### config.mk
export PLATFORM = ihp-sg13g2
export DESIGN_NAME = rom_seq_multiplier
export DESIGN_NICKNAME = d
export VERILOG_FILES = /design/src/rtl/rom_seq_multiplier.sv
export SDC_FILE = /design/constraint.sdc
export NUM_CORES = 1
export LEC_CHECK = 0
export BUFFER_PORTS_ARGS = -buffer_cell sg13g2_buf_2
export CELL_PAD_IN_SITES_DETAIL_PLACEMENT = 1
export CELL_PAD_IN_SITES_GLOBAL_PLACEMENT = 1
export CORE_MARGIN = 30
export CORE_UTILIZATION = 52
export CTS_CLUSTER_SIZE = 8
export DETAILED_ROUTE_END_ITERATION = 8
export PLACE_DENSITY_LB_ADDON = 0.1
export SLEW_MARGIN = 5
export SYNTH_ARGS = -nofsm -noshare
export SYNTH_HDL_FRONTEND = slang
export SYNTH_SLANG_ARGS = --single-unit
### constraint.sdc
create_clock -name clk -period 4.1 [get_ports clk]
set_clock_uncertainty 0.2 [all_clocks]
set_input_delay 0.82 -clock clk [delete_from_list [all_inputs] [get_ports clk]]
set_output_delay 0.82 -clock clk [all_outputs]
set_load 0.03 [all_outputs]
### src/rtl/rom_seq_multiplier.sv
// rom_seq_multiplier: unsigned WIDTH x WIDTH multiply by iterating a
// DIGIT x DIGIT lookup ROM over every digit pair of the two operands.
// Optional build macro: MUL_ZERO_SKIP_EN (zero operands finish in one cycle).
//
// state | meaning
// ------+------------------------------------------------------------
// IDLE  | ready for a new request; zero-skip completion also here
// BUSY  | one digit pair per cycle, i outer / j inner
module rom_seq_multiplier #(
  parameter int WIDTH = 8,
  parameter int DIGIT = 2
) (
  input  logic               clk,
  input  logic               rst,
  input  logic               start,
  input  logic [WIDTH-1:0]   a,
  input  logic [WIDTH-1:0]   b,
  output logic               ready,
  output logic               busy,
  output logic               done,
  output logic [2*WIDTH-1:0] prod
);

  localparam int N      = WIDTH / DIGIT;
  localparam int IW     = (N > 1) ? $clog2(N) : 1;
  localparam int SW     = $clog2(2 * WIDTH) + 1;
  localparam int ROM_SZ = 2 ** (2 * DIGIT);
  localparam int DMASK  = (2 ** DIGIT) - 1;
  localparam logic [IW-1:0] LAST  = IW'(N - 1);
  localparam logic [SW-1:0] DSTEP = SW'(DIGIT);

  typedef enum logic {IDLE, BUSY} state_t;

  state_t              state, state_nxt;
  logic [WIDTH-1:0]    a_rem, b_q, b_rem;
  logic [IW-1:0]       i, j;
  logic [SW-1:0]       off_i, off_j;
  logic [2*WIDTH-1:0]  acc, acc_nxt;
  logic [2*DIGIT-1:0]  rom_out;
  logic                last, skip, zpend;

  // Shift-and-add product of two small constants, evaluated at elaboration.
  function automatic logic [2*DIGIT-1:0] rom_entry(input int x, input int y);
    int p;
    p = 0;
    for (int k = 0; k < DIGIT; k++)
      if (((y >> k) & 1) != 0) p = p + (x << k);
    return (2*DIGIT)'(p);
  endfunction

  logic [2*DIGIT-1:0] rom_tbl [ROM_SZ];

  // Constant ROM: index {x,y} holds x*y.
  for (genvar g = 0; g < ROM_SZ; g++) begin : g_rom
    assign rom_tbl[g] = rom_entry(g >> DIGIT, g & DMASK);
  end

  assign rom_out = rom_tbl[{a_rem[DIGIT-1:0], b_rem[DIGIT-1:0]}];
  assign acc_nxt = acc + ((2*WIDTH)'(rom_out) << (off_i + off_j));
  assign last    = (i == LAST) && (j == LAST);

`ifdef MUL_ZERO_SKIP_EN
  assign skip = (a == '0) || (b == '0);
`else
  assign skip = 1'b0;
`endif

  // State register.
  always_ff @(posedge clk) begin
    if (rst) state <= IDLE;
    else     state <= state_nxt;
  end

  // Next-state and status outputs.
  always_comb begin
    state_nxt = state;
    ready     = 1'b0;
    busy      = 1'b0;
    case (state)
      IDLE: begin
        ready = 1'b1;
        if (start && !skip) state_nxt = BUSY;
      end
      BUSY: begin
        busy = 1'b1;
        if (last) state_nxt = IDLE;
      end
      default: state_nxt = IDLE;
    endcase
  end

  // Operand capture, digit walk, accumulation and result register.
  always_ff @(posedge clk) begin
    if (rst) begin
      a_rem <= '0;
      b_q   <= '0;
      b_rem <= '0;
      i     <= '0;
      j     <= '0;
      off_i <= '0;
      off_j <= '0;
      acc   <= '0;
      prod  <= '0;
      done  <= 1'b0;
      zpend <= 1'b0;
    end else begin
      done  <= 1'b0;
      zpend <= 1'b0;
      // a zero-operand request completes one edge after it was accepted
      if (zpend) begin
        prod <= '0;
        done <= 1'b1;
      end
      if (state == IDLE) begin
        if (start) begin
          if (skip) begin
            zpend <= 1'b1;
          end else begin
            a_rem <= a;
            b_q   <= b;
            b_rem <= b;
            i     <= '0;
            j     <= '0;
            off_i <= '0;
            off_j <= '0;
            acc   <= '0;
          end
        end
      end else begin
        acc <= acc_nxt;
        if (j == LAST) begin
          j     <= '0;
          off_j <= '0;
          b_rem <= b_q;
          i     <= i + IW'(1);
          off_i <= off_i + DSTEP;
          a_rem <= a_rem >> DIGIT;
        end else begin
          j     <= j + IW'(1);
          off_j <= off_j + DSTEP;
          b_rem <= b_rem >> DIGIT;
        end
        if (last) begin
          prod <= acc_nxt;
          done <= 1'b1;
        end
      end
    end
  end

endmodule

Yosys cells after proc, flatten, opt, wreduce, memory -nomap -nowiden
Memory sizes are Yosys's and may differ from the RTL's.
Cells that the tools add are included.
W data, S select, Z words.
{"block": "op_classes", "mux": 28, "bitwise": 2, "shift": 1, "magnitude_cmp": 1, "reduce_logical": 6, "n_addsub": 6, "n_eq_ne": 3}
{"cell": "$mux W16", "n": 4}
{"cell": "$mux W8", "n": 6}
{"cell": "$mux W5", "n": 5}
{"cell": "$add A16 B16 Y16", "n": 1}
{"cell": "$shl A4 B5 Y16", "n": 1}
{"cell": "$add A5 B2 Y5 const B", "n": 2}
{"cell": "$mux W2", "n": 5}
{"cell": "$mux W4", "n": 2}
{"cell": "$reduce_and A2 Y1", "n": 3}
{"cell": "$add A5 B5 Y5", "n": 1}
{"cell": "$ge A5 B5 Y1 const B", "n": 1}
{"cell": "$mux W1", "n": 5}
{"cell": "$not A4 Y5", "n": 1}
{"cell": "$add A2 B1 Y2 const B", "n": 2}
{"cell": "$eq A2 B2 Y1 const B", "n": 2}
{"cell": "$ne A2 B1 Y1 const B", "n": 1}
{"cell": "$pmux W1 S2", "n": 1}
{"cell": "$reduce_bool A2 Y1", "n": 1}
{"cell": "$reduce_or A2 Y1", "n": 1}
{"cell": "$logic_and A1 B1 Y1", "n": 1}
{"cell": "$not A1 Y1", "n": 1}
{"block": "totals", "elab_cells": 59, "n_memories": 1, "reg_bits": 72, "rom_bits": 64, "out_inout_bits": 19, "inputBits": 19}
{"name": "(no name shown)", "depth": 16, "width": 4, "read_ports": 1, "rd_ports_with_merged_regs": 0, "wr": 0, "line": "58", "source": "assign rom_out = rom_tbl[{a_rem[DIGIT-1:0], b_rem[DIGIT-1:0]}];"}

Logic depth before layout (Yosys ltp)
{"block": "depth", "word_depth": 8, "mapped_depth": 18, "depth_no_buf": 13}

Worst setup path before layout
Ideal clock, no wire load.
{"block": "synth_path", "path_type": "reg-to-reg", "start": "reg off_j[2]", "end": "reg acc[13]", "synth_period_minus_slack_ps": 2573, "setup_time_ps": 120, "path_stages_with_launch": 17, "t_required_ps": 3780, "slack_ps": 1527, "t_arrival_ps": 2252, "path_buffers": 3, "cell_sequence": "dfrbpq_1 buf_16 xnor2_1 xor2_1 buf_4 nand4_1 mux2_1 nor4_1 a221oi_1 a22oi_1 nand4_1 a21o_1 buf_4 nand3_1 nand3b_1 or4_1 nand3_1"}
{"block": "synth_via", "elab_chain_cells": 4}
{"element": "start: declaration", "line": "37", "source": "logic [SW-1:0] off_i, off_j;"}
{"element": "start signal: assignment", "line": "140", "source": "off_j <= off_j + DSTEP;"}
{"element": "$add A5 B5 Y5", "line": "59", "source": "assign acc_nxt = acc + ((2*WIDTH)'(rom_out) << (off_i + off_j));"}
{"element": "$shl A4 B5 Y16", "line": "59"}
{"element": "$add A16 B16 Y16", "line": "59"}
{"element": "$mux W16", "line": "114", "source": "if (state == IDLE) begin"}
{"element": "end signal: assignment", "line": "130", "source": "acc <= acc_nxt;"}
{"element": "end: declaration", "line": "38", "source": "logic [2*WIDTH-1:0] acc, acc_nxt;"}
Every way passes these cells.
A chain may end at the register's enable or synchronous reset.

Worst setup path after layout
{"block": "layout_path", "start": "reg off_j[1]", "end": "reg acc[13]"}
The elaborated chain is that of the path after synthesis.

==> flow_metrics.py <==
metrics = {
    "sta": {
        "worstMarginPinSlew_ns": 0.342,
        "rsz0062_at_grt": "false",
        "setup_viol": 0,
        "maxSlewViolCount": 0,
        "relSlewSlack_pct": 86.4,
        "clock.fmax_mhz": 298,
        "tns_ns": 0,
        "drv_fanout": 1,
        "finalCritPeriodShare_pct": 81.7,
        "hold_violations": 0,
        "fin_crit_ns": 3.35,
        "layout_setup_ws_ns": 0.749,
    },
    "critical_path": {
        "worstPathArrival_ns": 3.37,
        "startpoint_type": "flip-flop",
        "crit_type": "reg2reg",
        "crit_fanout": 8,
        "required_ns": 4.12,
        "cp-end-kind": "flip-flop",
    },
    "clock_network": {
        "clk_latency_ns": 0.34,
        "cts_setup_buffers": 0,
        "clockRootBuffer": "buf_4",
        "cts_hold_buf": 0,
        "clock_sinks": 70,
        "cts-buffers-inserted": 17,
        "clk_path_buf_depth": 2,
        "cts.clk_slew.worst_paths_ns": 0.04,
        "htreeDepth": 4,
        "ctsResizeCount": 0,
        "cts_tree": "done",
    },
    "global_route": {
        "grt_start_max_net_pins": 17,
        "overflow": 0,
        "grt_usage_pct": 7.30,
        "grt_pass1_vias": 4808,
        "grt_pass1_wl_um": 30900,
        "antenna_found_initial": 0,
    },
    "logic_synthesis": {
        "postSynthCellCount": 607,
        "synth_comb_area_leader": "simple AND/OR/NAND/NOR gates",
        "synth.area.mux_share_pct": 1.48,
        "netlist_area_um2": 8720,
        "synth_cell_types": 37,
        "ys_seq_area_share_pct": 39.3,
        "yosys.area_share.simple_pct": 26.5,
        "ys_ff_latch": 70,
        "synth_warnings": 1,
        "postSynthAreaPerCell_um2": 14.4,
        "yosys.area_share.xor_xnor_pct": 6.33,
        "synth-compound-area-share_pct": 17.5,
    },
    "placement": {
        "numPortBuffers": 37,
        "gp_congestion": 0.497,
        "placed_cell_area_um2": 9250,
        "place_ws_ns": 0.890,
        "dp.final_hpwl_um": 14900,
        "dp_cells": 702,
    },
    "route": {
        "ant_nets": 0,
        "wl_per_cell_um": 26.3,
        "viasPerCell": 6.28,
        "vias": 4581,
        "drtIter0Drc": 223,
        "totalWireLength_um": 19200,
        "firstDrtPassIters": 4,
        "drcViolationCount": 0,
    },
    "floorplan": {
        "dieArea_um2": 35900,
        "pin_count": 38,
        "rows": 34,
        "die_w_um": 189,
        "start_util_pct": 52.5,
        "nWellTaps": 0,
        "fp.coreArea_um2": 16600,
        "die_h_um": 189,
    },
    "power": {
        "p_comb_share_pct": 6.0,
        "power.density_cell_area_nw_per_um2": 161,
        "pwr-share-clk_pct": 32.7,
        "internal-power_mw": 1.28,
        "p_sw_share_pct": 18.0,
        "pwr-share-seq_pct": 61.3,
        "peakVddDrop_uv": 1570,
        "total_power_mw": 1.56,
        "p_leak_nw": 393,
        "switching_power_mw": 0.280,
    },
    "finish": {
        "layout_common_cells": "nand2_1, dfrbpq_1, tiehi, nor2_1, a21oi_1",
        "fin_cells": 729,
        "finalNetCount": 740,
        "final_cell_area_um2": 9690,
        "syn2layout_area_growth_pct": 11.2,
        "fillers": 1183,
        "num_antenna_cells": 0,
        "drive_gt1_share_pct": 8.37,
    },
    "run": {
        "max_cap_violations": 0,
    },
    "outcome": {
        "status": "finished with violations",
        "violations": "fanout limit",
    },
    "worst_hold_path": {
        "hold_class": "reg2reg",
    },
}
-- registers in the layout (all words and copies together), names as in the netlist --
name	flops
i	2
prod	16
a_rem	8
state	1
j	2
done	1
off_j	4
acc	16
b_rem	8
off_i	4
b_q	8
-- power groups by stage --
stage / registers (mW) / clock network [mW] / logic, mW
2_1_floorplan: 0.961 / 0 / 0.0697
3_3_place_gp: 0.963 / 0 / 0.0891
3_5_place_dp: 0.964 / 0 / 0.0918
4_1_cts: 0.954 / 0.521 / 0.0927
5_1_grt: 0.955 / 0.549 / 0.106
6_report: 0.954 / 0.509 / 0.0933
-- per-stage QoR --
step | hold WS [ns] | util [%]
CTS | 0.0882 | 58.4
global placement | 0.0704 | 55.7
detailed placement | 0.0778 | 55.7
global route | 0.105 | 58.4
floorplan | 0.0782 | -
finish | 0.0819 | 58.4
-- synthesized netlist by cell type --
| library cell | instances | area share (%) |
|---|---|---|
| nand4_1 | 9 | 1.1 |
| inv_2 | 2 | 0.17 |
| nand2b_1 | 5 | 0.52 |
| xnor2_1 | 26 | 4.3 |
| xor2_1 | 12 | 2.0 |
| mux2_1 | 6 | 1.2 |
| tiehi | 1 | 0.083 |
| buf_16 | 1 | 0.52 |
| or2_1 | 6 | 0.62 |
| nor2_2 | 1 | 0.12 |
| nand3_1 | 24 | 2.5 |
| dfrbpq_1 | 70 | 39 |
| nor3_1 | 38 | 4.0 |
| buf_4 | 7 | 1.2 |
| a22oi_1 | 21 | 2.6 |
| buf_8 | 8 | 2.2 |
| and3_1 | 5 | 0.73 |
| a21oi_2 | 1 | 0.17 |
| o21ai_1 | 40 | 4.2 |
| buf_1 | 33 | 2.7 |
| nor2b_1 | 10 | 1.0 |
| nor4_1 | 4 | 0.50 |
| buf_2 | 5 | 0.52 |
| and4_1 | 3 | 0.50 |
| or4_2 | 1 | 0.19 |
| nand2_1 | 70 | 5.8 |
| inv_1 | 25 | 1.6 |
| or3_1 | 3 | 0.44 |
| nor3_2 | 1 | 0.19 |
| a21oi_1 | 48 | 5.0 |
| nor2_1 | 59 | 4.9 |
| nand3b_1 | 7 | 1.0 |
| and2_1 | 14 | 1.5 |
| or4_1 | 5 | 0.83 |
| a221oi_1 | 20 | 3.3 |
| mux2_2 | 1 | 0.23 |
| a21o_1 | 15 | 2.2 |
-- worst paths after layout --
check / from / endpoint / slack, ns / cells after the start
setup reg to reg: off_j[1] / acc[13] / 0.75 / 13
hold / removal: prod[5] / prod[5] / 0.08 / 2
setup / recovery: off_j[1] / acc[13] / 0.75 / 13
hold reg to reg: prod[5] / prod[5] / 0.08 / 2
-- metal layers --
metal | track usage (%) | wire, um
Metal5 | 0 | 0
Metal4 | 0.0492 | 581
Metal3 | 11.0 | 7970
Metal2 | 19.0 | 10700
-- kinds of logic (layout without fill, tap and decap cells) --
logic type             after synthesis  after routing
AO/OA/AOI/OAI                      145            145
XOR/XNOR                            38             38
buffers and inverters               81            134
flip-flops                          70             70
multiplexers                         7              7
other                                1             70
AND/OR/NAND/NOR                    265            265
-- cell type report --
class	count	area, um^2	area share [%]
Multi-Input combinational cell	455	4510	46.5
Clock buffer	17	392	4.04
Sequential cell	70	3430	35.4
Tie cell	70	508	5.24
Inverter	27	151	1.55
Clock inverter	10	54.4	0.562
Timing Repair Buffer	80	648	6.68
-- critical path, cell delays in order (launching register included) --
cell	delay, ns
dfrbpq_1	0.25
xor2_1	0.29
nand4_1	0.17
o21ai_1	0.12
inv_1	0.21
a221oi_1	0.36
o21ai_1	0.29
a22oi_1	0.23
a21o_1	0.21
nand4_1	0.30
nand3_1	0.11
nand3b_1	0.20
or4_1	0.25
nand3_1	0.05
(Power assumes the default switching activity.)
